File: src/rtl/reg_file_param.sv
// ---------------------------------------------------------------------------
// reg_file_param
//
// Parameterised register file with two registered read ports, one general
// write port and a dedicated "iszero" write port.
//
//   * Register 0 is hard-wired to zero; writes to it are dropped.
//   * Register ISZ_ADDR can only be written through the iszero port. Its
//     zero status is reported combinationally on iszero_flag.
//   * Register ACC_ADDR is mirrored combinationally on acc_data.
//   * Reads are synchronous and write-first. When a read and an accepted
//     write hit the same address at the same edge, the read returns the
//     new data.
//
// Parameters
//   DATA_W   register and data-port width
//   ADDR_W   address width, DEPTH = 2**ADDR_W registers
//   ACC_ADDR index mirrored on acc_data
//   ISZ_ADDR index owned by the iszero port
//
// Ports
//   clock         rising-edge clock
//   reset         synchronous active-high reset
//   ra_a, ra_b    read addresses
//   rd_en         read enable, shared by both read ports
//   wa            general write address
//   write_data    general write data
//   reg_write     general write enable
//   iszero_data   iszero-port write data
//   iszero_write  iszero-port write enable
//   read_data_a   registered read result, port A
//   read_data_b   registered read result, port B
//   acc_data      contents of register ACC_ADDR
//   iszero_flag   high when register ISZ_ADDR is zero
// ---------------------------------------------------------------------------
module reg_file_param #(
    parameter int DATA_W   = 16,
    parameter int ADDR_W   = 4,
    parameter int ACC_ADDR = 1,
    parameter int ISZ_ADDR = 3
) (
    input  logic              clock,
    input  logic              reset,
    input  logic [ADDR_W-1:0] ra_a,
    input  logic [ADDR_W-1:0] ra_b,
    input  logic              rd_en,
    input  logic [ADDR_W-1:0] wa,
    input  logic [DATA_W-1:0] write_data,
    input  logic              reg_write,
    input  logic [DATA_W-1:0] iszero_data,
    input  logic              iszero_write,
    output logic [DATA_W-1:0] read_data_a,
    output logic [DATA_W-1:0] read_data_b,
    output logic [DATA_W-1:0] acc_data,
    output logic              iszero_flag
);

    localparam int DEPTH = 2 ** ADDR_W;

    // Refuse to build a file whose special registers collide with each
    // other, with the zero register, or fall outside the array.
    if (ACC_ADDR <= 0 || ACC_ADDR >= DEPTH ||
        ISZ_ADDR <= 0 || ISZ_ADDR >= DEPTH ||
        ACC_ADDR == ISZ_ADDR) begin : g_bad_params
        $fatal(1, "reg_file_param: illegal ACC_ADDR=%0d / ISZ_ADDR=%0d for DEPTH=%0d",
               ACC_ADDR, ISZ_ADDR, DEPTH);
    end

    localparam logic [ADDR_W-1:0] ACC_IDX  = ADDR_W'(ACC_ADDR);
    localparam logic [ADDR_W-1:0] ISZ_IDX  = ADDR_W'(ISZ_ADDR);
    localparam logic [ADDR_W-1:0] ZERO_IDX = '0;

    logic [DATA_W-1:0] regs [DEPTH];

    logic              gen_accept;
    logic [DATA_W-1:0] next_a;
    logic [DATA_W-1:0] next_b;

    // The general port never reaches register 0 or the iszero register.
    // Only accepted writes may update state or feed the read bypass.
    assign gen_accept = reg_write && (wa != ZERO_IDX) && (wa != ISZ_IDX);

    // Register array. Register 0 is cleared by reset and never written.
    // The general and iszero ports can never target the same register,
    // so both may fire on the same edge.
    always_ff @(posedge clock) begin
        if (reset) begin
            for (int i = 0; i < DEPTH; i++) begin
                regs[i] <= '0;
            end
        end else begin
            if (gen_accept) begin
                regs[wa] <= write_data;
            end
            if (iszero_write) begin
                regs[ISZ_IDX] <= iszero_data;
            end
        end
    end

    // Port A read value with write-first bypass. Address 0 is forced to
    // zero so it reads correctly even before the first reset.
    always_comb begin
        next_a = regs[ra_a];
        if (ra_a == ZERO_IDX) begin
            next_a = '0;
        end else if (gen_accept && (wa == ra_a)) begin
            next_a = write_data;
        end else if (iszero_write && (ra_a == ISZ_IDX)) begin
            next_a = iszero_data;
        end
    end

    // Port B read value, same rules as port A.
    always_comb begin
        next_b = regs[ra_b];
        if (ra_b == ZERO_IDX) begin
            next_b = '0;
        end else if (gen_accept && (wa == ra_b)) begin
            next_b = write_data;
        end else if (iszero_write && (ra_b == ISZ_IDX)) begin
            next_b = iszero_data;
        end
    end

    // Read registers. They hold their value while rd_en is low.
    // Reset has priority over any read.
    always_ff @(posedge clock) begin
        if (reset) begin
            read_data_a <= '0;
            read_data_b <= '0;
        end else if (rd_en) begin
            read_data_a <= next_a;
            read_data_b <= next_b;
        end
    end

    // Status outputs are taken straight from the stored state.
    assign acc_data    = regs[ACC_IDX];
    assign iszero_flag = (regs[ISZ_IDX] == '0);

endmodule
File: config.mk
export PLATFORM = ihp-sg13g2
export DESIGN_NAME = reg_file_param
export DESIGN_NICKNAME = d
export VERILOG_FILES = /design/src/rtl/reg_file_param.sv
export SDC_FILE = /design/constraint.sdc
export NUM_CORES = 1
export LEC_CHECK = 0
export BUFFER_PORTS_ARGS = -buffer_cell sg13g2_buf_2
export CAP_MARGIN = 20
export CORE_ASPECT_RATIO = 0.6
export CORE_UTILIZATION = 30
export CTS_CLUSTER_SIZE = 7
export DETAILED_ROUTE_END_ITERATION = 12
export PLACE_DENSITY = 0.56
export REMOVE_ABC_BUFFERS = 1
export SLEW_MARGIN = 10
export SYNTH_ARGS = -nofsm -noshare
export SYNTH_HDL_FRONTEND = slang
export SYNTH_SLANG_ARGS = --single-unit
export TNS_END_PERCENT = 100
File: constraint.sdc
create_clock -name clock -period 0.9 [get_ports clock]
set_clock_uncertainty 0.05 [all_clocks]
set_input_delay 0.045 -clock clock [delete_from_list [all_inputs] [get_ports clock]]
set_output_delay 0.045 -clock clock [all_outputs]
set_load 0.02 [all_outputs]
==> run metrics, run 1 <==
Critical-path top delay cell=and4_2; CP arrival=1.06 ns; multiplexer area fraction after synthesis=between 15 and 20%; Metal4 Use GR=0.152%; gpl congestion=0.483; Synth Warn #=1; RSZ-0062 raised after global routing=true; global route overflow=0; number of DRC markers in iteration 0=883; CP Capture Type=output port; period utilisation layout=128%; Metal3 Use GR=17.2%; Rows=65; Detail Route Antenna Nets=0; CP top delay family=simple AND/OR/NAND/NOR gates; global-route wire length before repair=130 mm; outcome=finished with violations; Synth top area share=a little over two fifths; WS Path Type=register to output port; maximum buffer depth of the clock tree=3; total track usage=9.20%; clock sinks=roughly 270; Worst Path Required=0.81 ns; Core Area=101000 sq um; largest net degree at the start of global routing=9; post-synthesis compound-gate area fraction=14.2%; Filler Cell Count=6153; fraction of layout instances using a drive strength above 1=22.3%; Slew headroom=between 80 and 90%; main area contributors after synthesis=dfrbpq_1 44%, mux2_1 8.2%, mux4_1 7.8%; initial antenna violation count=0; CTS clock-pin slew for the worst setup and hold paths=0.03 ns; Root Buffer=buf_16; Yosys top cell by area=dfrbpq_1; DP Wirelength=72.6 mm; drt drc=0; synthesized cell area=30600 sq um; xor/xnor cell area share of the yosys netlist=less than 1%; CP Cell Sequence=buf_4, nor4_2, and4_2, buf_8; crit-path max FO=2; IO Count=98; Max Cap Viol=0; Most Crowded Layer GR=Metal2; Final Setup Violations=79; max-fanout violation count=0; Post-synth top cells=272 x dfrbpq_1, 264 x o21ai_1, 216 x nand2b_1; Peak VDD IR=52.1 mV; TritonRoute pass-1 iters=5; TritonCTS clock tree=done; largest family of logic cells by synthesized area=simple AND/OR/NAND/NOR gates; Seq/Total Area, Yosys=43.6%; Cell variety after synth=37; Fmax=867 MHz; Starting Density=30.2%; failing checks=negative setup slack; measured slew at the worst slew-check pin=about 0.32 ns; diodes inserted=0; IO buf count=97; Via Count=around 15000; Pleak=4060 nW; synthesis-stage register bit count=between 200 and 300; wire length per cell=between 30 and 40 microns; Cells after Synth=between 1500 and 2000; Simple-Gate Fraction of Synth Area=16.6%; global routing Metal2 resource utilization=19.5%; Tap Count=0; most common cell in the netlist=dfrbpq_1; total power=0.0321 W; post-DR vias/cell=6.06; vias in the first global route=15646; Hold Vio Cnt, Final=0; setup ws final=-0.253 ns; Cell Pwr Density=774 nW/um^2; minimum clock period=1.15 ns; TNS Setup=-2.53 ns; Final nets=2576; area delta synth->final=35.5%; Startpoint Class=register; max-slew violation total from the final report=0; ys flop type=dfrbpq_1; worst path bufs/invs=2; cts bufs inserted=48; die width=about 450 microns; Total Routed Length=between 90 and 100 mm; worst skew pair latency=0.27 ns; H-Tree Depth=3; area of the die=126000 sq um; Hold WC Path Type=primary input to register; Avg Cell Area, Syn=17.6 sq um; CP max stage delay=0.26 ns; Die Y=282 microns
worst reg2reg max path, stage by stage, from the launching register on:
cell and delay (ns):
dfrbpq_2 0.20, mux4_1 0.22, mux2_1 0.14, a22oi_1 0.18
o21ai_1 0.11
timing repair:
item	in CTS	in global routing
setup buffers	41	22
pin swaps	53	53
endpoints found under the hold margin	79	0
hold buffers	32	0
setup endpoints to repair	176	226
gates resized for setup	117	135
power breakdown:
group          internal, W  total (W)  switching [W]
clock network      0.00792     0.0120        0.00409
registers           0.0167     0.0168       0.000138
logic              0.00168    0.00323        0.00155
total               0.0263     0.0321        0.00578
per-layer routing:
layer | routed length [microns] | vias up
Metal1 | - | 7666
Metal2 | 42800 | 7207
Metal3 | 46800 | 433
Metal4 | 2620 | 4
Metal5 | 7 | -
per-stage QoR:
stage                     instances  area (sq um)  util, %  setup slack [ns]  hold slack, ns
after global placement         2386         36800     36.4            -0.542           0.175
after floorplan                1803         29900        -             -1.08          0.0477
after global routing           2527         41400     41.0            -0.331           0.112
after detailed placement       2386         36800     36.4            -0.521           0.181
after CTS                      2508         40500     40.1            -0.298           0.107
final                          2527         41400     41.0            -0.253           0.133
flip-flops by register name, indices dropped and copies added (netlist names):
signal	flops
read_data_b	16
read_data_a	16
regs	240
cell type report:
cell class                 count  area, sq um  area share [%]
clock inverter                 1         5.44          0.0131
multi-input combinational   1238        14700            35.5
clock buffer                  49         2220            5.36
sequential                   272        13500            32.6
inverter                      21          122           0.293
tie                          272         1970            4.76
timing repair buffer         674         8940            21.6
path summary, 6_finish.rpt:
check / start / end / slack (ns) / cells past startpoint
min: iszero_data[13] / read_data_b[13] / 0.13 / 5
min reg2reg: regs[13][3] / regs[13][3] / 0.26 / 2
max: regs[3][9] / iszero_flag / -0.25 / 4
max reg2reg: regs[12][14] / read_data_a[14] / -0.13 / 4
logic make-up (layout without fill, tap and decap cells):
group | count (synthesis) | count (layout)
buffers and inverters | 224 | 745
multiplexers | 202 | 202
AO/OA/AOI/OAI | 442 | 442
AND/OR/NAND/NOR | 585 | 585
XOR/XNOR | 9 | 9
other | 1 | 272
flip-flops | 272 | 272
placed cells by master, fill, tap and decap left out, drive strengths merged:
cell type	synthesis	final
a22oi	90	90
nor3	14	14
o21ai	264	264
dlygate4sd3	0	32
xor2	1	1
buf	203	691
nand3	11	11
and2	6	6
nor2b	73	73
a21o	24	24
nand2	191	191
or4	1	1
xnor2	8	8
tiehi	1	272
and4	1	1
nand2b	218	218
mux4	63	63
or2	12	12
mux2	139	139
dfrbpq	272	272
nor4	12	12
inv	21	22
nand4	7	7
a221oi	16	16
nor2	24	24
nand3b	15	15
a21oi	48	48
(Power assumes the default switching activity.)
==> run 2, diff against run 1 <==
clock period = 1 ns   (was 0.9 ns; I/O delays follow)
==> run metrics, run 2 (same netlist as run 1, synthesis figures left out) <==
outcome=finished with violations; failing checks=negative setup slack; clock sinks=272 (unchanged); worst r2r src=regs[9][11]; Total Routed Length=88.9 mm (-3.6%); Die Y=282 microns (unchanged); biggest regs=regs x240, read_data_a x16, read_data_b x16; Fmax=907 MHz; commonest non-fill, non-tap cell in the layout=tiehi; Starting Density=30.2% (unchanged); IO buf count=97 (unchanged); Cell Pwr Density=724 nW/um^2 (-6.4%); reg2reg end=read_data_a[11]; gpl congestion=0.491 (+1.6%); post-DR vias/cell=6.09 (+0.52%); reg-to-reg setup timing slack=0.02 ns (+0.15 ns); Core Area=101000 sq um (unchanged); max-slew violation total from the final report=0 (unchanged); Final Setup Violations=3 (-96%); WS Path Type=register to output port; Filler Cell Count=6244 (+1.5%); CP Capture Type=output port; Metal3 wire length=45.6 mm (-2.6%); Max Cap Viol=0 (unchanged); minimum clock period=roughly 1.1 ns; Hold Vio Cnt, Final=0 (unchanged); Largest register FFs=240 (unchanged); Detail Route Antenna Nets=0 (unchanged); global route overflow=0 (unchanged); crit-path max FO=4 (+2); Peak VDD IR=21.7 mV (-58%); Via Count=14677 (-4.1%); drt drc=0 (unchanged); commonest non-fill, non-tap cells in the layout=272 x tiehi, 264 x o21ai_1, 253 x dfrbpq_1, 215 x nand2b_1, 204 x buf_1; max-fanout violation count=0 (unchanged); total power=0.0286 W (-11%); wire length per cell=36.9 microns (+1.1%); R2R cell count=4 (unchanged); wl on Metal2=41.0 mm (-4.0%); DP Wirelength=70.9 mm (-2.4%); setup ws final=-0.103 ns (+0.151 ns); total track usage=8.92% (-0.28 points); largest net degree at the start of global routing=9 (unchanged); TritonRoute pass-1 iters=5 (unchanged); Hold EP=regs[13][13]; CP arrival=1.00 ns (-0.06 ns); TritonCTS clock tree=done; Startpoint Class=register; Slew headroom=88.2% (+1.1 points); Final nets=2459 (-4.5%); Worst Path Required=0.90 ns (+0.09 ns); RSZ-0062 raised after global routing=true; measured slew at the worst slew-check pin=0.295 ns (-0.0284 ns); area delta synth->final=29.3%; Rows=65 (unchanged); global-route wire length before repair=126 mm (-3.1%); Root Buffer=buf_16; IO Count=98 (unchanged); vias in the first global route=15267 (-2.4%); FF/Latch Area=13400 sq um (-0.98%); Final Util=39.1% (-1.9 points); die width=447 microns (unchanged); Worst Min Path Start=write_data[13]; period utilisation layout=110%; initial antenna violation count=0 (unchanged); worst skew pair latency=0.28 ns (about the same); Metal4 wire len=2.15 mm (-18%); maximum buffer depth of the clock tree=3 (unchanged); Tap Count=0 (unchanged); H-Tree Depth=3 (unchanged); Hold WC Path Type=primary input to register; largest register by flop count=regs; hold path cells=4 (-1); multi-input logic area=14700 sq um (-0.27%); fraction of layout instances using a drive strength above 1=17.8% (-4.4 points); Pleak=4130 nW (+1.8%); area of the die=126000 sq um (unchanged); number of DRC markers in iteration 0=738 (-16%); cts bufs inserted=48 (unchanged); CTS clock-pin slew for the worst setup and hold paths=0.02 ns (about the same); diodes inserted=0 (unchanged)
run 2: worst max-delay path: stages (launching register included):
cell	delay [ns]
dfrbpq_2	0.20
nor4_2	0.18
and4_2	0.26
buf_8	0.09
run 2: worst max-delay path by stage:
stage,endpoint,cells past startpoint,from,slack (ns)
floorplan,regs[14][0],4,reset,-0.99
global placement,read_data_a[11],8,ra_a[1],-0.40
detailed placement,read_data_a[5],9,ra_a[2],-0.72
CTS,iszero_flag,3,regs[3][8],-0.16
global route,iszero_flag,3,regs[3][9],-0.18
finish,iszero_flag,3,regs[3][10],-0.10
run 2: power breakdown:
group          total, W  internal, W  switching, W
Sequential       0.0151       0.0150      0.000127
Combinational   0.00271      0.00137       0.00133
Clock            0.0108      0.00713       0.00368
Total            0.0286       0.0235       0.00514
run 2: routing by layer:
| metal | up-vias | part of all wire (%) | GRT usage, % |
|---|---|---|---|
| Metal4 | 13 | 2.4 | 0.129 |
| Metal3 | 328 | 51 | 16.9 |
| Metal1 | 7443 | - | - |
| Metal2 | 6893 | 46 | 18.7 |
| Metal5 | - | 0.10 | 0 |
run 2: final cells by class:
class,count,share of cell area [%]
clock buffer,49,5.62
sequential,272,33.8
timing repair buffer,557,18.3
tie,272,4.99
multi-input combinational,1238,37.0
inverter,21,0.303
clock inverter,1,0.0138
run 2: per-stage QoR:
stage	std cells	setup WS, ns	hold slack (ns)	cell area [sq um]	setup TNS [ns]
after floorplan	1803	-0.986	0.0527	29900	-129.68
after global placement	2312	-0.401	0.188	36000	-54.85
after detailed placement	2314	-0.717	0.186	36000	-65.36
after CTS	2398	-0.161	0.0273	39000	-0.162
after global routing	2410	-0.182	0.0521	39600	-0.289
final	2410	-0.103	0.0661	39600	-0.129
run 2: repair_timing:
item | CTS | global route
endpoints found under the setup margin | 44 | 97
resized for setup | 43 | 58
cloned | 0 | 0
pin swaps | 6 | 26
endpoints found under the hold margin | 89 | 0
hold buffers | 31 | 0
setup buffers | 6 | 19
==> run 3, diff against run 2 <==
ABC_AREA = 1   (was unset)
==> run metrics, run 3 <==
Root Buffer=buf_16; Die Y=289 microns (+2.5%); number of DRC markers in iteration 0=761 (+3.1%); Startpoint Class=register; pre-CTS WS=-0.577 ns (+0.140 ns); outcome=finished with violations; cts bufs inserted=48 (unchanged); IO buf count=97 (unchanged); area delta synth->final=33.7%; CP Cell Sequence=buf_8, nor4_2, and4_1, buf_8; clock sinks=272 (unchanged); CP arrival=1.05 ns (+0.05 ns); Detail Route Antenna Nets=0 (unchanged); global-route wire length before repair=131 mm (+4.1%); Synth top area share=41.2% (-2.3 points); vias in the first global route=18291 (+20%); Yosys top cell by area=dfrbpq_1; failing checks=negative setup slack; Slew headroom=91.1% (+2.8 points); Synth Warn #=1 (unchanged); CTS clock-pin slew for the worst setup and hold paths=0.02 ns (about the same); gpl congestion=0.496 (+1.0%); max-fanout violation count=0 (unchanged); CP top delay family=simple AND/OR/NAND/NOR gates; Final nets=3363 (+37%); CP Capture Type=output port; Avg Cell Area, Syn=12.9 sq um (-27%); Cell variety after synth=28 (-24%); ys flop type=dfrbpq_1; Rows=66 (+1.5%); TritonRoute pass-1 iters=5 (unchanged); DP Wirelength=73.2 mm (+3.3%); Critical-path top delay cell=and4_1; synthesized cell area=32300 sq um (+5.7%); Fmax=873 MHz (-3.8%); Core Area=106000 sq um (+4.4%); worst skew pair latency=0.28 ns (about the same); worst path bufs/invs=2 (+1); period utilisation layout=115% (+4.3 points); Pleak=4160 nW (+0.77%); wl on Metal2=38.3 mm (-6.6%); Max Cap Viol=0 (unchanged); most common cell in the netlist=nand2_1; Largest register FFs=240 (unchanged); Final Setup Violations=18 (+15); fraction of layout instances using a drive strength above 1=23.9% (+6.1 points); measured slew at the worst slew-check pin=0.224 ns (-0.0708 ns); commonest non-fill, non-tap cell in the layout=nand2_1; Tap Count=0 (unchanged); commonest non-fill, non-tap cells in the layout=763 x nand2_1, 296 x buf_1, 282 x nand3_1, 275 x o21ai_1, 272 x tiehi; Hold WC Path Type=primary input to register; Starting Density=30.6% (+0.38 points); Peak VDD IR=21.7 mV (+0.31%); WS Path Type=register to output port; Worst Path Required=0.90 ns (about the same); Metal3 wire length=49.5 mm (+8.6%); area of the die=133000 sq um (+5.1%); synthesis-stage register bit count=272 (unchanged); biggest regs=regs x240, read_data_a x16, read_data_b x16; Cell Pwr Density=679 nW/um^2 (-6.3%); minimum clock period=1.15 ns (+0.0431 ns); Hold Vio Cnt, Final=0 (unchanged); setup ws final=-0.146 ns (-0.0431 ns); H-Tree Depth=3 (unchanged); Post-synth top cells=841 x nand2_1, 282 x nand3_1, 275 x o21ai_1; Metal4 wire len=1.22 mm (-43%); drt drc=0 (unchanged); RSZ-0062 raised after global routing=true; initial antenna violation count=0 (unchanged); die width=459 microns (+2.6%); largest net degree at the start of global routing=9 (unchanged); CP max stage delay=0.22 ns (-0.04 ns); Via Count=17461 (+19%); wire length per cell=26.9 microns (-27%); max-slew violation total from the final report=0 (unchanged); IO Count=98 (unchanged); Final Util=40.9% (+1.8 points); Cells after Synth=2504 (+44%); CP dominant cell by count=buf_8; main area contributors after synthesis=dfrbpq_1 41%, nand2_1 19%, nand3_1 7.9%; largest register by flop count=regs; Total Routed Length=89.0 mm (+0.21%); total track usage=8.58% (-0.34 points); global route overflow=0 (unchanged); Seq/Total Area, Yosys=41.2% (-2.3 points); crit-path max FO=2 (-2); TritonCTS clock tree=done; post-DR vias/cell=5.27 (-13%); diodes inserted=0 (unchanged); maximum buffer depth of the clock tree=3 (unchanged)
[run 3: cell types whose count changed in the layout (fill, tap and decap cells not counted), sizes merged, moves of 135 or more]
cell    before  now
inv         22  250
mux2       139    0
nand3       11  282
buf        575  710
nand2      191  885
nand2b     218   17
[run 3: layer usage]
layer / GRT usage (%) / part of all wire (%) / vias up
Metal5: 0 / 0.0079 / -
Metal4: 0 / 1.4 / 2
Metal3: 17.9 / 56 / 238
Metal2: 16.1 / 43 / 7792
Metal1: - / - / 9429
[run 3: path summary, 6_finish.rpt]
path | from | depth (start not counted) | slack, ns | end
setup / recovery | regs[3][14] | 4 | -0.15 | iszero_flag
hold / removal | iszero_write | 4 | 0.14 | regs[3][14]
setup reg to reg | regs[12][13] | 10 | -0.04 | read_data_a[13]
hold reg to reg | regs[6][11] | 2 | 0.24 | regs[6][11]
[run 3: final cells by class]
class,instances,area [sq um]
sequential,272,13500
tie,272,1970
inverter,249,1610
clock inverter,1,5.44
multi-input combinational,1777,15200
clock buffer,49,2220
timing repair buffer,694,8730
fill,6736,62400
[run 3: what timing repair did]
action	CTS	global route
endpoints found under the setup margin	32	72
endpoints found under the hold margin	104	0
setup buffers	21	24
resized for setup	152	193
hold buffers	33	0
pin swaps	75	123
[run 3: tightest hold or removal path: stages]
cell	delay (ns)
buf_2	0.12
nor2_2	0.13
buf_1	0.09
nor3_1	0.04
[run 3: logic make-up (layout without fill, tap and decap cells)]
family / Yosys count / in the layout / share of synthesized area (%)
AND/OR/NAND/NOR: 1406 / 1406 / 34.6
buffers and inverters: 454 / 993 / 13.6
AO/OA/AOI/OAI: 362 / 362 / 10.2
flip-flops: 272 / 272 / 41.2
XOR/XNOR: 9 / 9 / 0.404
other: 1 / 272 / 0.0224
[run 3: report_power, final]
group | switching, W | total [W] | internal, W
clock network | 0.00372 | 0.0109 | 0.00713
logic | 0.00189 | 0.00332 | 0.00143
registers | 0.0000958 | 0.0152 | 0.0151
total | 0.00571 | 0.0293 | 0.0236
[run 3: through the flow]
step | hold WS (ns) | power, W | TNS, ns | cell area (sq um) | cells
floorplan | 0.0527 | 0.0164 | -27.89 | 31300 | 2570
global placement | 0.198 | 0.0183 | -58.27 | 39000 | 3185
detailed placement | 0.199 | 0.0183 | -62.73 | 39000 | 3186
CTS | 0.0909 | 0.0292 | -0.649 | 42300 | 3290
global route | 0.116 | 0.0302 | -3.12 | 43200 | 3314
finish | 0.137 | 0.0293 | -0.449 | 43200 | 3314
